`config.mk`:
```
export PLATFORM = asap7
export DESIGN_NAME = seq_tx
export DESIGN_NICKNAME = d
export VERILOG_FILES = /design/src/rtl/seq_pkg.sv /design/src/rtl/piso_shreg.sv /design/src/rtl/seq_tx.sv
export SDC_FILE = /design/constraint.sdc
export NUM_CORES = 1
export LEC_CHECK = 0
export BUFFER_PORTS_ARGS = -buffer_cell BUFx2_ASAP7_75t_R
export CORE_UTILIZATION = 55
export CORNER = BC
export CTS_BUF_LIST = BUFx16f_ASAP7_75t_R
export CTS_CLUSTER_DIAMETER = 20
export DETAILED_ROUTE_END_ITERATION = 6
export PLACE_DENSITY = 0.82
export SLEW_MARGIN = 20
export SYNTH_ARGS = -nofsm -noshare
export SYNTH_HDL_FRONTEND = slang
export SYNTH_SLANG_ARGS = --single-unit
```
`constraint.sdc`:
```
# times in ps, capacitances in fF
create_clock -name clk -period 205 [get_ports clk]
set_clock_uncertainty 20 [all_clocks]
set_input_delay 30.75 -clock clk [delete_from_list [all_inputs] [get_ports clk]]
set_output_delay 30.75 -clock clk [all_outputs]
set_load 1 [all_outputs]
```
`src/rtl/seq_pkg.sv`:
```
// Shared definitions for the serial frame transmitter: state encoding,
// default frame header and the bit-counter sizing helper.
package seq_pkg;

    typedef logic [1:0] state_t;

    localparam state_t ST_IDLE = 2'd0;
    localparam state_t ST_PRE  = 2'd1;
    localparam state_t ST_DATA = 2'd2;
    localparam state_t ST_GAP  = 2'd3;

    localparam logic [3:0] PREAMBLE_DEFAULT = 4'b1010;
    localparam int         PRE_LEN          = 4;

    function automatic int max3(input int a, input int b, input int c);
        int m;
        m = a;
        if (b > m) begin
            m = b;
        end else begin
            m = m;
        end
        if (c > m) begin
            m = c;
        end else begin
            m = m;
        end
        return m;
    endfunction

    // One spare bit over the longest phase so terminal compares never wrap.
    function automatic int cnt_width(input int data_w, input int gap_cycles);
        return $clog2(max3(PRE_LEN, data_w, gap_cycles)) + 1;
    endfunction

endpackage

```
`src/rtl/piso_shreg.sv`:
```
// Parallel-load, MSB-first shift register; dout is the registered bit on the
// line, the remaining bits queue behind it and zeros fill from the bottom.
module piso_shreg #(
    parameter int WIDTH = 12
) (
    input  logic             clk,
    input  logic             rst,
    input  logic             load,
    input  logic             shift,
    input  logic [WIDTH-1:0] din,
    output logic             dout
);

    logic [WIDTH-1:0] shreg_r;
    logic             bit_r;

    // Load puts the MSB straight on the line; idle cycles clear to keep the line at 0.
    always_ff @(posedge clk or negedge rst) begin
        if (!rst) begin
            shreg_r <= {WIDTH{1'b0}};
            bit_r   <= 1'b0;
        end else if (load) begin
            bit_r   <= din[WIDTH-1];
            shreg_r <= {din[WIDTH-2:0], 1'b0};
        end else if (shift) begin
            bit_r   <= shreg_r[WIDTH-1];
            shreg_r <= {shreg_r[WIDTH-2:0], 1'b0};
        end else begin
            shreg_r <= {WIDTH{1'b0}};
            bit_r   <= 1'b0;
        end
    end

    assign dout = bit_r;

endmodule

```
`src/rtl/seq_tx.sv`:
```
// Serial frame transmitter: preamble then payload, MSB first, followed by an
// idle gap; abortable mid-frame, all outputs derived from registers.
module seq_tx
    import seq_pkg::*;
#(
    parameter int         DATA_W     = 8,
    parameter logic [3:0] PREAMBLE   = PREAMBLE_DEFAULT,
    parameter int         GAP_CYCLES = 2
) (
    input  logic              clk,
    input  logic              rst,
    input  logic              valid,
    input  logic [DATA_W-1:0] data,
    input  logic              abort,
    output logic              ready,
    output logic              sdo,
    output logic              sdo_valid,
    output logic              busy,
    output logic              done
);

    localparam int FRAME_W = PRE_LEN + DATA_W;
    localparam int CNT_W   = cnt_width(DATA_W, GAP_CYCLES);

    localparam logic [CNT_W-1:0] PRE_LAST  = CNT_W'(PRE_LEN - 1);
    localparam logic [CNT_W-1:0] DATA_LAST = CNT_W'(DATA_W - 1);
    localparam logic [CNT_W-1:0] GAP_LAST  = CNT_W'((GAP_CYCLES > 0) ? (GAP_CYCLES - 1) : 0);
    localparam state_t           DATA_EXIT = (GAP_CYCLES == 0) ? ST_IDLE : ST_GAP;

    state_t             state_r;
    state_t             next_state_s;
    logic [CNT_W-1:0]   cnt_r;
    logic               load_s;
    logic               shift_s;
    logic               sdo_valid_nxt_s;
    logic               done_nxt_s;
    logic               sdo_valid_r;
    logic               done_r;
    logic               sdo_s;
    logic [FRAME_W-1:0] frame_s;

    assign frame_s = {PREAMBLE, data};

    // State register.
    always_ff @(posedge clk or negedge rst) begin
        if (!rst) begin
            state_r <= ST_IDLE;
        end else begin
            state_r <= next_state_s;
        end
    end

    // Per-phase bit counter, restarted on every state change.
    always_ff @(posedge clk or negedge rst) begin
        if (!rst) begin
            cnt_r <= {CNT_W{1'b0}};
        end else if (next_state_s != state_r) begin
            cnt_r <= {CNT_W{1'b0}};
        end else if (state_r == ST_IDLE) begin
            cnt_r <= {CNT_W{1'b0}};
        end else begin
            cnt_r <= cnt_r + CNT_W'(1);
        end
    end

    // Next-state logic; abort only matters while a frame is on the line.
    always_comb begin
        next_state_s = state_r;
        case (state_r)
            ST_IDLE: begin
                if (valid) begin
                    next_state_s = ST_PRE;
                end else begin
                    next_state_s = ST_IDLE;
                end
            end
            ST_PRE: begin
                if (abort) begin
                    next_state_s = ST_IDLE;
                end else if (cnt_r == PRE_LAST) begin
                    next_state_s = ST_DATA;
                end else begin
                    next_state_s = ST_PRE;
                end
            end
            ST_DATA: begin
                if (abort) begin
                    next_state_s = ST_IDLE;
                end else if (cnt_r == DATA_LAST) begin
                    next_state_s = DATA_EXIT;
                end else begin
                    next_state_s = ST_DATA;
                end
            end
            ST_GAP: begin
                if (cnt_r == GAP_LAST) begin
                    next_state_s = ST_IDLE;
                end else begin
                    next_state_s = ST_GAP;
                end
            end
            default: begin
                next_state_s = ST_IDLE;
            end
        endcase
    end

    // Shifter control and next values of the registered outputs.
    always_comb begin
        load_s          = 1'b0;
        shift_s         = 1'b0;
        sdo_valid_nxt_s = 1'b0;
        done_nxt_s      = 1'b0;
        case (state_r)
            ST_IDLE: begin
                load_s          = valid;
                sdo_valid_nxt_s = valid;
            end
            ST_PRE: begin
                if (abort) begin
                    shift_s         = 1'b0;
                    sdo_valid_nxt_s = 1'b0;
                end else begin
                    shift_s         = 1'b1;
                    sdo_valid_nxt_s = 1'b1;
                end
            end
            ST_DATA: begin
                if (abort) begin
                    shift_s         = 1'b0;
                    sdo_valid_nxt_s = 1'b0;
                end else if (cnt_r == DATA_LAST) begin
                    done_nxt_s      = 1'b1;
                end else begin
                    shift_s         = 1'b1;
                    sdo_valid_nxt_s = 1'b1;
                end
            end
            ST_GAP: begin
                load_s          = 1'b0;
                sdo_valid_nxt_s = 1'b0;
            end
            default: begin
                load_s          = 1'b0;
                shift_s         = 1'b0;
            end
        endcase
    end

    // Registered qualifier and completion pulse.
    always_ff @(posedge clk or negedge rst) begin
        if (!rst) begin
            sdo_valid_r <= 1'b0;
            done_r      <= 1'b0;
        end else begin
            sdo_valid_r <= sdo_valid_nxt_s;
            done_r      <= done_nxt_s;
        end
    end

    piso_shreg #(
        .WIDTH (FRAME_W)
    ) u_shreg (
        .clk   (clk),
        .rst   (rst),
        .load  (load_s),
        .shift (shift_s),
        .din   (frame_s),
        .dout  (sdo_s)
    );

    assign ready     = (state_r == ST_IDLE);
    assign busy      = (state_r != ST_IDLE);
    assign sdo       = sdo_s;
    assign sdo_valid = sdo_valid_r;
    assign done      = done_r;

endmodule

```
* Word-level counts from Yosys, hierarchy flattened
Cells that the tools add are included.
** Cells by class
- $add $sub $neg :: 1
- Equal/unequal tests :: 7
- Mux-type cells :: 22
- Reduce and logical (&&, ||, !) cells :: 2
** Operators by type and width (number)
- 2-to-1 mux 12 bit :: 2
- 2-to-1 mux 1 bit :: 11
- 2-to-1 mux 2 bit :: 4
- 2-to-1 mux 4 bit :: 2
- case mux 2 bit (4 select lines) :: 1
- adder 4 x 1 -> 4 bit, second input constant :: 1
- == test 2 bit, second input constant :: 2
- == test 4 x 1 -> 1 bit, second input constant :: 1
- == test 4 x 2 -> 1 bit, second input constant :: 1
- == test 4 x 3 -> 1 bit, second input constant :: 1
- case mux 1 bit (4 select lines) :: 1
- == test 2 x 1 -> 1 bit, second input constant :: 1
- logical NOT 2 bit :: 1
- inequality test 2 bit :: 1
- case mux 1 bit (2 select lines) :: 1
- nonzero test 2 bit :: 1
** Word-level totals
- Flip-flop bits (word level) :: 21
- Output and inout port bits :: 5

* Logic depth before layout (Yosys ltp)
Gate-level depths: netlist (run 1).
- Depth after elaboration :: 6
- Mapped depth :: 6

* Modules after synthesis
Synthesis (run 1) repeated with hierarchy kept, for this count alone.
** Second synthesis, totals
- Cell total of the unflattened synthesis :: 97
- Area, all modules :: 15.834 µm²
** Modules (own cells, without submodules)
- piso_shreg :: times used 1, cells each 52, area an instance 9.156 µm², seq. area each 4.549 µm²
- seq_tx :: times used 1, cells each 45, area an instance 6.678 µm², seq. area each 3.033 µm²

* Worst setup path after synthesis (run 1)
OpenSTA, ideal clock, no wires.
- Path type :: register to register
- Start point :: register cnt_r[3]
- End point :: register cnt_r[0]
- Setup time :: 14.9 ps
- Arrival time :: 148.2 ps
- Setup slack :: 21.9 ps
- Cell stages (with the launch flop) :: 5
- Buffers on the path :: 0
- Clock period less this slack :: 183.1 ps
- Cell sequence :: DFFASRHQNx1 > NAND2x1 > OA31x2 > OA222x2 > AND4x2
** On the way
- Word-level cells in the longest chain between the ends :: 6
- Elaborated cells between the ends (all ways) :: 11
** Ends and longest elaborated chain
- from (decl) :: line seq_tx.sv:32 : logic [CNT_W-1:0] cnt_r;
- from (signal assigned) :: line seq_tx.sv:56 : cnt_r <= {CNT_W{1'b0}};
- from (signal assigned) :: line seq_tx.sv:58 : cnt_r <= {CNT_W{1'b0}};
- from (signal assigned) :: line seq_tx.sv:60 : cnt_r <= {CNT_W{1'b0}};
- == test 4 x 3 -> 1 bit / == test 4 x 2 -> 1 bit (equally long branches) :: line seq_tx.sv:89, seq_tx.sv:80
- 2-to-1 mux 1 bit / 2-to-1 mux 2 bit (equally long branches) :: line seq_tx.sv:89, seq_tx.sv:80
- 2-to-1 mux 2 bit, on equally long branches :: line seq_tx.sv:87, seq_tx.sv:78
- case mux 2 bit (4 select lines) * :: line seq_tx.sv:69 : case (state_r)
- inequality test 2 bit * :: line seq_tx.sv:57 : end else if (next_state_s != state_r) begin
- 2-to-1 mux 4 bit * :: line seq_tx.sv:57
Every way passes the cells marked *; elsewhere a longest branch is shown, timed or not.

* Worst setup path after layout (run 1)
- Start point :: register state_r[1]
- End point :: register u_shreg.shreg_r[11]
** On the way
- Word-level cells in the longest chain between the ends :: 4
- Elaborated cells between the ends (all ways) :: 7
** Ends and longest elaborated chain
- from (decl) :: line seq_tx.sv:30 : state_t state_r;
- from (signal assigned) :: line seq_tx.sv:49 : state_r <= next_state_s;
- == test 2 bit / == test 2 x 1 -> 1 bit (equally long branches) :: line seq_tx.sv:114 : case (state_r)
- case mux 1 bit (2 select lines) :: line seq_tx.sv:114
- 2-to-1 mux 12 bit :: line piso_shreg.sv:25 : end else if (shift) begin
- 2-to-1 mux 12 bit * :: line piso_shreg.sv:22 : end else if (load) begin
- to (signal assigned) :: line piso_shreg.sv:24 : shreg_r <= {din[WIDTH-2:0], 1'b0};
- to (signal assigned) :: line piso_shreg.sv:27 : shreg_r <= {shreg_r[WIDTH-2:0], 1'b0};
- to (signal assigned) :: line piso_shreg.sv:29 : shreg_r <= {WIDTH{1'b0}};
- to (decl) :: line piso_shreg.sv:14 : logic [WIDTH-1:0] shreg_r;
Marks and branches as above.

==> results of run 1 <==
## logic make-up (layout without fill, tap and decap cells)
family                 Yosys count  in the layout
buffers and inverters           25             53
flip-flops                      20             20
XOR/XNOR                         2              2
AND/OR/NAND/NOR                 26             26
AO/OA/AOI/OAI                   17             17
other                            1             20
## state kept, by name (all words and copies together), names as in the netlist
register,flops
cnt_r,4
u_shreg.dout,1
state_r,2
done,1
sdo_valid,1
u_shreg.shreg_r,11
## power by group through the flow
stage	logic, mW	clock network (mW)	registers (mW)
final	0.109	0.188	0.148
after global routing	0.114	0.193	0.150
after floorplan	0.0936	0	0.141
after detailed placement	0.0956	0	0.152
after global placement	0.0940	0	0.151
after CTS	0.109	0.189	0.148
## cell usage in the layout (no fill, tap or decap), types with 3 or more instances in the layout
cell / n
AND3x1: 4
OR3x1: 3
AO22x1: 5
AND2x2: 3
BUFx2: 25
AND4x2: 4
BUFx3: 5
DFFASRHQNx1: 20
NAND2x1: 4
BUFx16f: 3
AO21x1: 5
TIEHIx1: 20
INVx1: 20
## metrics by stage
step | total power [mW] | cell area (um^2) | hold slack (ps)
2_1_floorplan | 0.2351 | 15.16 | -6.154
3_3_place_gp | 0.2452 | 17.01 | 19.93
3_5_place_dp | 0.2478 | 17.01 | 20.17
4_1_cts | 0.4464 | 18.81 | 2.447
5_1_grt | 0.4565 | 18.81 | 3.312
6_report | 0.4455 | 18.81 | 0.9412
## cell type report
cell class / count / area (um^2)
fill: 109 / 5.861
inverter: 20 / 0.8748
tie: 20 / 0.8748
timing repair buffer: 30 / 2.260
tap: 36 / 1.050
sequential: 20 / 7.582
multi-input combinational: 45 / 5.205
clock buffer: 3 / 0.9623
## critical path, delay by kind of cell (launching register included)
kind,cells,cell delay [ps]
buf+inv,1,18
flops,1,63
simple gates,2,48
compound gates,1,35
## layer usage
layer	share of wire, %	track usage (%)
M2	33	13.10
M5	4.4	3.072
M6	0	0
M3	53	13.87
M4	9.2	3.005
M7	0	0
## worst max-delay path by stage
stage / startpoint / cells after the start / end
floorplan: cnt_r[3] / 4 / cnt_r[0]
global placement: state_r[1] / 4 / u_shreg.shreg_r[9]
detailed placement: state_r[1] / 4 / u_shreg.shreg_r[9]
CTS: state_r[1] / 3 / ready
global route: state_r[1] / 4 / u_shreg.shreg_r[11]
finish: state_r[1] / 4 / u_shreg.shreg_r[11]
## what timing repair did
action / in CTS / in global routing
hold buffers: 9 / 0
resized for setup: 0 / 0
endpoints found under the hold margin: 28 / 0
setup endpoints to repair: 1 / 0
setup buffers: 2 / 0
==> results.ini, run 1 <==
[run_status]
status=completed

[synthesis]
netlist_instances=91
yosysTopAreaCell=DFFASRHQNx1
syn_avg_cell_area_um2=0.1575
yosys.area_share.simple_pct=17.80
post_synth_fa_ha_maj_area_fraction_pct=0
synthXorXnorAreaFrac_pct=2.238
synth.yosys.warnings=1
async_flop_share_pct=100.0
synth_ff_type=DFFASRHQNx1
synth_area_leaders=DFFASRHQNx1 (53%), INVx1 (6.1%), AO22x1 (4.6%), AND4x2 (3.3%), AO21x1 (3.1%)
yosys.area.top_type_share_pct=52.90
synth_cell_types=25
synth_comb_area_leader=simple AND/OR/NAND/NOR gates
synth_seq_cells=20
seq_area_frac_synth_pct=52.90
syn_area_um2=14.33
synth-compound-area-share_pct=16.28
synth_commonest_cells=DFFASRHQNx1 (20), INVx1 (20), AO21x1 (5), AO22x1 (5)

[grt]
grt-ovfl-total=0
grt_pass1_vias=906
grt_pass1_wl_um=411
grt_usage_pct=6.730
grt_max_degree=21

[final_layout]
n_antenna_cell=0
final_core_util_pct=76.24
syn2layout_area_growth_pct=31.23
nets=152
final_cells=174
layout-drive-gt1-share_pct=39.13

[timing]
rsz0062_at_grt=no
post-route-min-period_ps=200.6
tns_ps=0
fmaxAchievable_ghz=4.984
hold_viol=0
setup_viol=0
max_slew.worst_pin.slew_ps=60.83
slew_violations=0
period_share_pct=97.87
relSlewSlack_pct=80.99
setup_slack_ps=4.375

[worst_hold_path]
hold_path.class=input pin to async pin

[clocking]
cts.htree.levels=1
cts_tree=done
clk_latency_ps=29
clock_path_buffers=2
cts.sinks=20
cts_buffers=3
cts-root-buf=BUFx16f
clk_pin_slew_ps=8

[placement]
dp.cells=160
place_congestion=0.4967
hpwl_um=175.6
pre_cts_ws_ps=9.548
port_buffers=16

[critical_path]
endpoint_kind=flop
r2r_cells=4
rrSetupSlack_ps=4
arrival_ps=195
crit_path_max_fanout=12
r2r_start=state_r[1]
critical_path.slowest_cell=DFFASRHQNx1
crit_path_cell_trace=INVx1 -> AND3x1 -> AO21x1 -> AND2x2
path_class=flop to flop
crit_required_ps=199
slowest_delay_ps=63
worst_setup_path_start_kind=flop
r2r-end=u_shreg.shreg_r[11]

[pwr]
ir_worst_vdd_uv=11550
swShare_pct=27.75
seq_power_share_pct=33.2
clkPwrFrac_pct=42.2
p_leak_nw=8.485
pwr-share-comb_pct=24.6
intPower_uw=321.9
power_density_nw_per_um2=23690
switching_power_uw=123.7

[die]
start_util_pct=58.10
ios=17
die_h_um=7.104
die_w_um=7.104
die_area_um2=50.47
row_count=18
core_region_area_um2=24.67

[route]
wl_um=249
wl_m3_um=131
drc=0
drt-m2-wl_um=82
postRouteAntennaNets=0
m4_length_um=23
wl_per_cell_um=1.431
drtPass1Iterations=2
vias=963
routed_via_density=5.534
drtIter0Drc=22

[job]
drv_cap=0

Note: power is estimated with default switching activity, not from simulation.
==> run 2: changes to the inputs <==
- CORE_UTILIZATION: 55 -> 50
- PLACE_DENSITY: 0.82 -> 0.76
- clock period: 205 -> 220 ps (I/O delays scaled with it)
==> run 2 against run 1 <==
Compared with the run above: setup slack better by 10 ps; cell count decreased by 1.1%; first-iteration DRC count increased by 23%; global-route usage is 1.4 points lower; clock-buffer cell count unchanged; critical endpoint is now ready; highest routed layer unchanged.
==> results.ini, run 2 (same netlist as run 1, synthesis figures left out) <==
[run_status]
status=completed

[route]
postRouteAntennaNets=0  ; unchanged
vias=884  ; -8.2%
drtPass1Iterations=2  ; unchanged
routed_via_density=5.140  ; -7.1%
drc=0  ; unchanged
wl_um=215  ; -14%
wl_per_cell_um=1.250  ; -13%
drtIter0Drc=27  ; +23%

[timing]
relSlewSlack_pct=80.66  ; -0.33 points
tns_ps=0  ; unchanged
hold_viol=0  ; unchanged
max_slew.worst_pin.slew_ps=61.87  ; +1.045 ps
fmaxAchievable_ghz=4.874
post-route-min-period_ps=205.2
setup_viol=0  ; unchanged
rsz0062_at_grt=no
slew_violations=0  ; unchanged
fin_hold_ws_ps=4.409  ; +3.468 ps
period_share_pct=93.26

[clocking]
cts_tree=done
cts-root-buf=BUFx16f
postCtsSetupBuffers=0  ; -2
clk_pin_slew_ps=8  ; about the same
cts_buffers=3  ; unchanged
cts_resized=0  ; unchanged
cts_hold_buf=9  ; unchanged
cts.sinks=20  ; unchanged
clk_latency_ps=28  ; about the same
cts.htree.levels=1  ; unchanged
clock_path_buffers=2  ; unchanged

[placement]
hpwl_um=160.4  ; -8.7%
port_buffers=16  ; unchanged
place_congestion=0.4753  ; -4.3%

[pwr]
p_leak_nw=8.048  ; -5.2%
ir_worst_vdd_uv=12830  ; +11%
power_density_nw_per_um2=22060  ; -6.9%

[critical_path]
path_buf_inv=2  ; +1
arrival_ps=152  ; -42 ps
cpLargestDelayFamily=flip-flops
worst_setup_path_start_kind=flop
slowest_delay_ps=64  ; about the same
crit_path_max_fanout=8  ; -4
endpoint_kind=output pin
crit_path_cell_trace=NAND2x1 -> INVx1 -> BUFx2
crit_required_ps=167  ; -32 ps
critical_path.slowest_cell=DFFASRHQNx1
path_class=flop to output pin

[grt]
grt_pass1_wl_um=363  ; -12%
grt_usage_pct=5.332  ; -1.4 points
grt_max_degree=21  ; unchanged
grt-ovfl-total=0  ; unchanged
grt_pass1_vias=849  ; -6.3%

[die]
row_count=19  ; +1
die_h_um=7.353  ; +3.5%
start_util_pct=52.79  ; -5.3 points
die_area_um2=54.07  ; +7.1%
ios=17  ; unchanged
die_w_um=7.353  ; +3.5%
core_region_area_um2=27.15  ; +10%

[worst_hold_path]
hold_path.class=input pin to async pin

[final_layout]
top_register=u_shreg.shreg_r
syn2layout_area_growth_pct=28.99
largest_register_ffs=11  ; unchanged
n_antenna_cell=0  ; unchanged
multiInputGateArea_um2=5.205  ; unchanged
fillers=142  ; +30%
mostFrequentLayoutCells=BUFx2 (25), INVx1 (20), DFFASRHQNx1 (20), TIEHIx1 (20)
final_common_cell=BUFx2
layout-drive-gt1-share_pct=37.31  ; -1.8 points
nets=147  ; -3.3%
largestRegisters=u_shreg.shreg_r: 11 flops, cnt_r: 4 flops, state_r: 2 flops
final-seq-area_um2=7.582  ; unchanged

[job]
drv_cap=0  ; unchanged

[run 2: metrics by stage]
stage	setup slack, ps	instances	util [%]	total power, mW	area, um^2
3_3_place_gp	25.86	159	61.92	0.2258	16.81
4_1_cts	15.76	172	68.10	0.4089	18.49
6_report	14.82	172	68.10	0.4079	18.49
5_1_grt	10.55	172	68.10	0.4174	18.49
2_1_floorplan	36.91	110	-	0.2190	15.16
3_5_place_dp	24.18	159	61.92	0.2269	16.81
[run 2: area by class of cell]
class | instances | area share [%]
inverters | 20 | 4.732
tie cells | 20 | 4.732
flip-flops and latches | 20 | 41.01
clock inverters | 1 | 0.3155
well taps | 38 | 5.994
multi-input cells | 45 | 28.15
clock buffers | 3 | 5.205
repair buffers | 25 | 9.858
[run 2: path summary, 6_finish.rpt]
check                           cells after the start                  end                from  slack [ps]
max in group asynchronous                           2             cnt_r[3]                 rst         162
worst min register to register                      2   u_shreg.shreg_r[6]  u_shreg.shreg_r[5]          24
worst max register to register                      4  u_shreg.shreg_r[11]          state_r[1]          22
worst min-delay path                                2  u_shreg.shreg_r[10]                 rst           4
min in group clk                                    3   u_shreg.shreg_r[1]             data[0]           9
worst max-delay path                                3                ready          state_r[1]          15
[run 2: worst reg2reg max path: stages, from the launching register on]
cell and delay (ps):
DFFASRHQNx1 64, INVx1 18, AND3x1 25, AO21x1 34, AND2x2 22
[run 2: power breakdown]
group	total [mW]	switching, mW	internal [mW]
sequential	0.141	0.0183	0.123
combinational	0.0881	0.0422	0.0459
clock	0.179	0.0530	0.126
total	0.408	0.114	0.294
[run 2: routing by layer]
metal	share of wire, %	track usage (%)	wire length, um	up-vias
M7	0	0	0	-
M6	0	0	0	0
M5	3.3	1.811	7	0
M4	9.8	2.415	21	8
M3	50	10.72	108	42
M2	36	11.24	77	474
M1	-	-	-	360
==> run 3: changes to the inputs <==
- CORE_UTILIZATION: 50 -> 32
- PLACE_DENSITY: 0.76 -> 0.55
==> run 3 against run 2 <==
Compared with the run above: total power is 0.36% higher; cell count increased by 5.8%; wire length is 6.0% higher; setup slack worse by 0.27 ps; core utilization decreased by 24 points; largest cell class unchanged.
==> results.ini, run 3 (same netlist as run 1, synthesis figures left out) <==
[worst_hold_path]
hold_path.class=input pin to async pin

[die]
core_region_area_um2=43.04  ; +59%
die_w_um=8.692  ; +18%
row_count=24  ; +5
start_util_pct=33.30  ; -19 points
die_h_um=8.692  ; +18%
die_area_um2=75.55  ; +40%
ios=17  ; unchanged

[final_layout]
final-seq-area_um2=7.582  ; unchanged
syn2layout_area_growth_pct=31.03
fillers=232  ; +63%
layout-drive-gt1-share_pct=37.31  ; unchanged
top_register=u_shreg.shreg_r
mostFrequentLayoutCells=BUFx2 (25), INVx1 (20), DFFASRHQNx1 (20), TIEHIx1 (20)
largestRegisters=u_shreg.shreg_r: 11 flops, cnt_r: 4 flops, state_r: 2 flops
largest_register_ffs=11  ; unchanged
n_antenna_cell=0  ; unchanged
final_common_cell=BUFx2
nets=147  ; unchanged
multiInputGateArea_um2=5.205  ; unchanged

[grt]
grt_pass1_wl_um=376  ; +3.6%
grt_usage_pct=4.027  ; -1.3 points
grt_pass1_vias=894  ; +5.3%
grt_max_degree=21  ; unchanged
grt-ovfl-total=0  ; unchanged

[timing]
hold_viol=0  ; unchanged
max_slew.worst_pin.slew_ps=65.15  ; +3.279 ps
slew_violations=0  ; unchanged
period_share_pct=93.39  ; +0.12 points
setup_slack_ps=14.55  ; -0.2742 ps
relSlewSlack_pct=79.64  ; -1.0 points
post-route-min-period_ps=205.5  ; +0.2742 ps
fmaxAchievable_ghz=4.867  ; -0.13%
setup_viol=0  ; unchanged
tns_ps=0  ; unchanged
rsz0062_at_grt=no

[route]
postRouteAntennaNets=0  ; unchanged
routed_via_density=5.176  ; +0.71%
vias=942  ; +6.6%
drtPass1Iterations=2  ; unchanged
wl_um=228  ; +6.0%
drc=0  ; unchanged
drtIter0Drc=9  ; -67%
wl_per_cell_um=1.253  ; +0.22%

[pwr]
ir_worst_vdd_uv=5049  ; -61%
power_density_nw_per_um2=21800  ; -1.2%
p_leak_nw=8.048  ; unchanged

[placement]
hpwl_um=174.1  ; +8.5%
place_congestion=0.4954  ; +4.2%
pre_cts_ws_ps=22.04  ; -2.142 ps
port_buffers=16  ; unchanged

[critical_path]
slowest_delay_ps=64  ; about the same
critical_path.slowest_cell=DFFASRHQNx1
worst_setup_path_start_kind=flop
path_class=flop to output pin
endpoint_kind=output pin
r2r_cells=4  ; unchanged
arrival_ps=152  ; about the same
crit_required_ps=167  ; about the same
crit_path_cell_trace=NAND2x1 -> INVx1 -> BUFx2
crit_path_max_fanout=8  ; unchanged

[run_status]
status=completed

[clocking]
clock_path_buffers=2  ; unchanged
cts.htree.levels=1  ; unchanged
cts_resized=0  ; unchanged
cts.sinks=20  ; unchanged
cts_tree=done
cts-root-buf=BUFx16f
clk_pin_slew_ps=8  ; about the same
cts_buffers=3  ; unchanged
clk_latency_ps=28  ; about the same

[job]
drv_cap=0  ; unchanged

## run 3: timing repair
item | CTS | global route
setup buffers | 0 | 0
hold endpoints to repair | 28 | 0
hold buffers | 9 | 0
## run 3: layer usage
layer | global-route usage [%] | part of all wire, % | wire, um
M3 | 8.048 | 48 | 110
M5 | 2.376 | 7.0 | 16
M2 | 7.287 | 35 | 79
M6 | 0 | 0 | 0
M4 | 2.107 | 9.2 | 21
M7 | 0 | 0 | 0
## run 3: per-stage QoR
| stage | cells | hold slack [ps] | total power [mW] | util [%] | area (um^2) |
|---|---|---|---|---|---|
| 6_report | 182 | 3.674 | 0.4094 | 43.63 | 18.78 |
| 5_1_grt | 182 | 6.590 | 0.4215 | 43.63 | 18.78 |
| 4_1_cts | 182 | 5.619 | 0.4121 | 43.63 | 18.78 |
| 2_1_floorplan | 110 | -3.904 | 0.2190 | - | 15.16 |
| 3_3_place_gp | 169 | 23.05 | 0.2264 | 39.74 | 17.10 |
| 3_5_place_dp | 169 | 23.24 | 0.2282 | 39.74 | 17.10 |
## run 3: worst paths after layout
| path | startpoint | slack [ps] | end |
|---|---|---|---|
| max in group asynchronous | rst | 161 | u_shreg.shreg_r[3] |
| max reg2reg | state_r[1] | 19 | sdo_valid |
| min in group clk | data[0] | 9 | u_shreg.shreg_r[1] |
| min | rst | 4 | sdo_valid |
| max | state_r[1] | 15 | ready |
| min reg2reg | u_shreg.shreg_r[5] | 24 | u_shreg.shreg_r[6] |
## run 3: power by group
part / switching, mW / leakage [nW] / internal (mW) / total [mW]
Clock: 0.0539 / 1.01 / 0.126 / 0.180
Sequential: 0.0181 / 2.12 / 0.123 / 0.141
Combinational: 0.0428 / 4.92 / 0.0459 / 0.0887
Total: 0.115 / 8.05 / 0.294 / 0.409
## run 3: critical path, delay by kind of cell (launching register included)
family	cells	cell delay (ps)
buffers and inverters	2	24
flip-flops	1	64
AND/OR/NAND/NOR	1	34
## run 3: final cells by class
cell class                 instances  area share (%)
timing repair buffer              25           9.705
multi-input combinational         45           27.72
sequential                        20           40.37
inverter                          20           4.658
clock inverter                     1          0.3106
tie                               20           4.658
clock buffer                       3           5.124
tap                               48           7.453
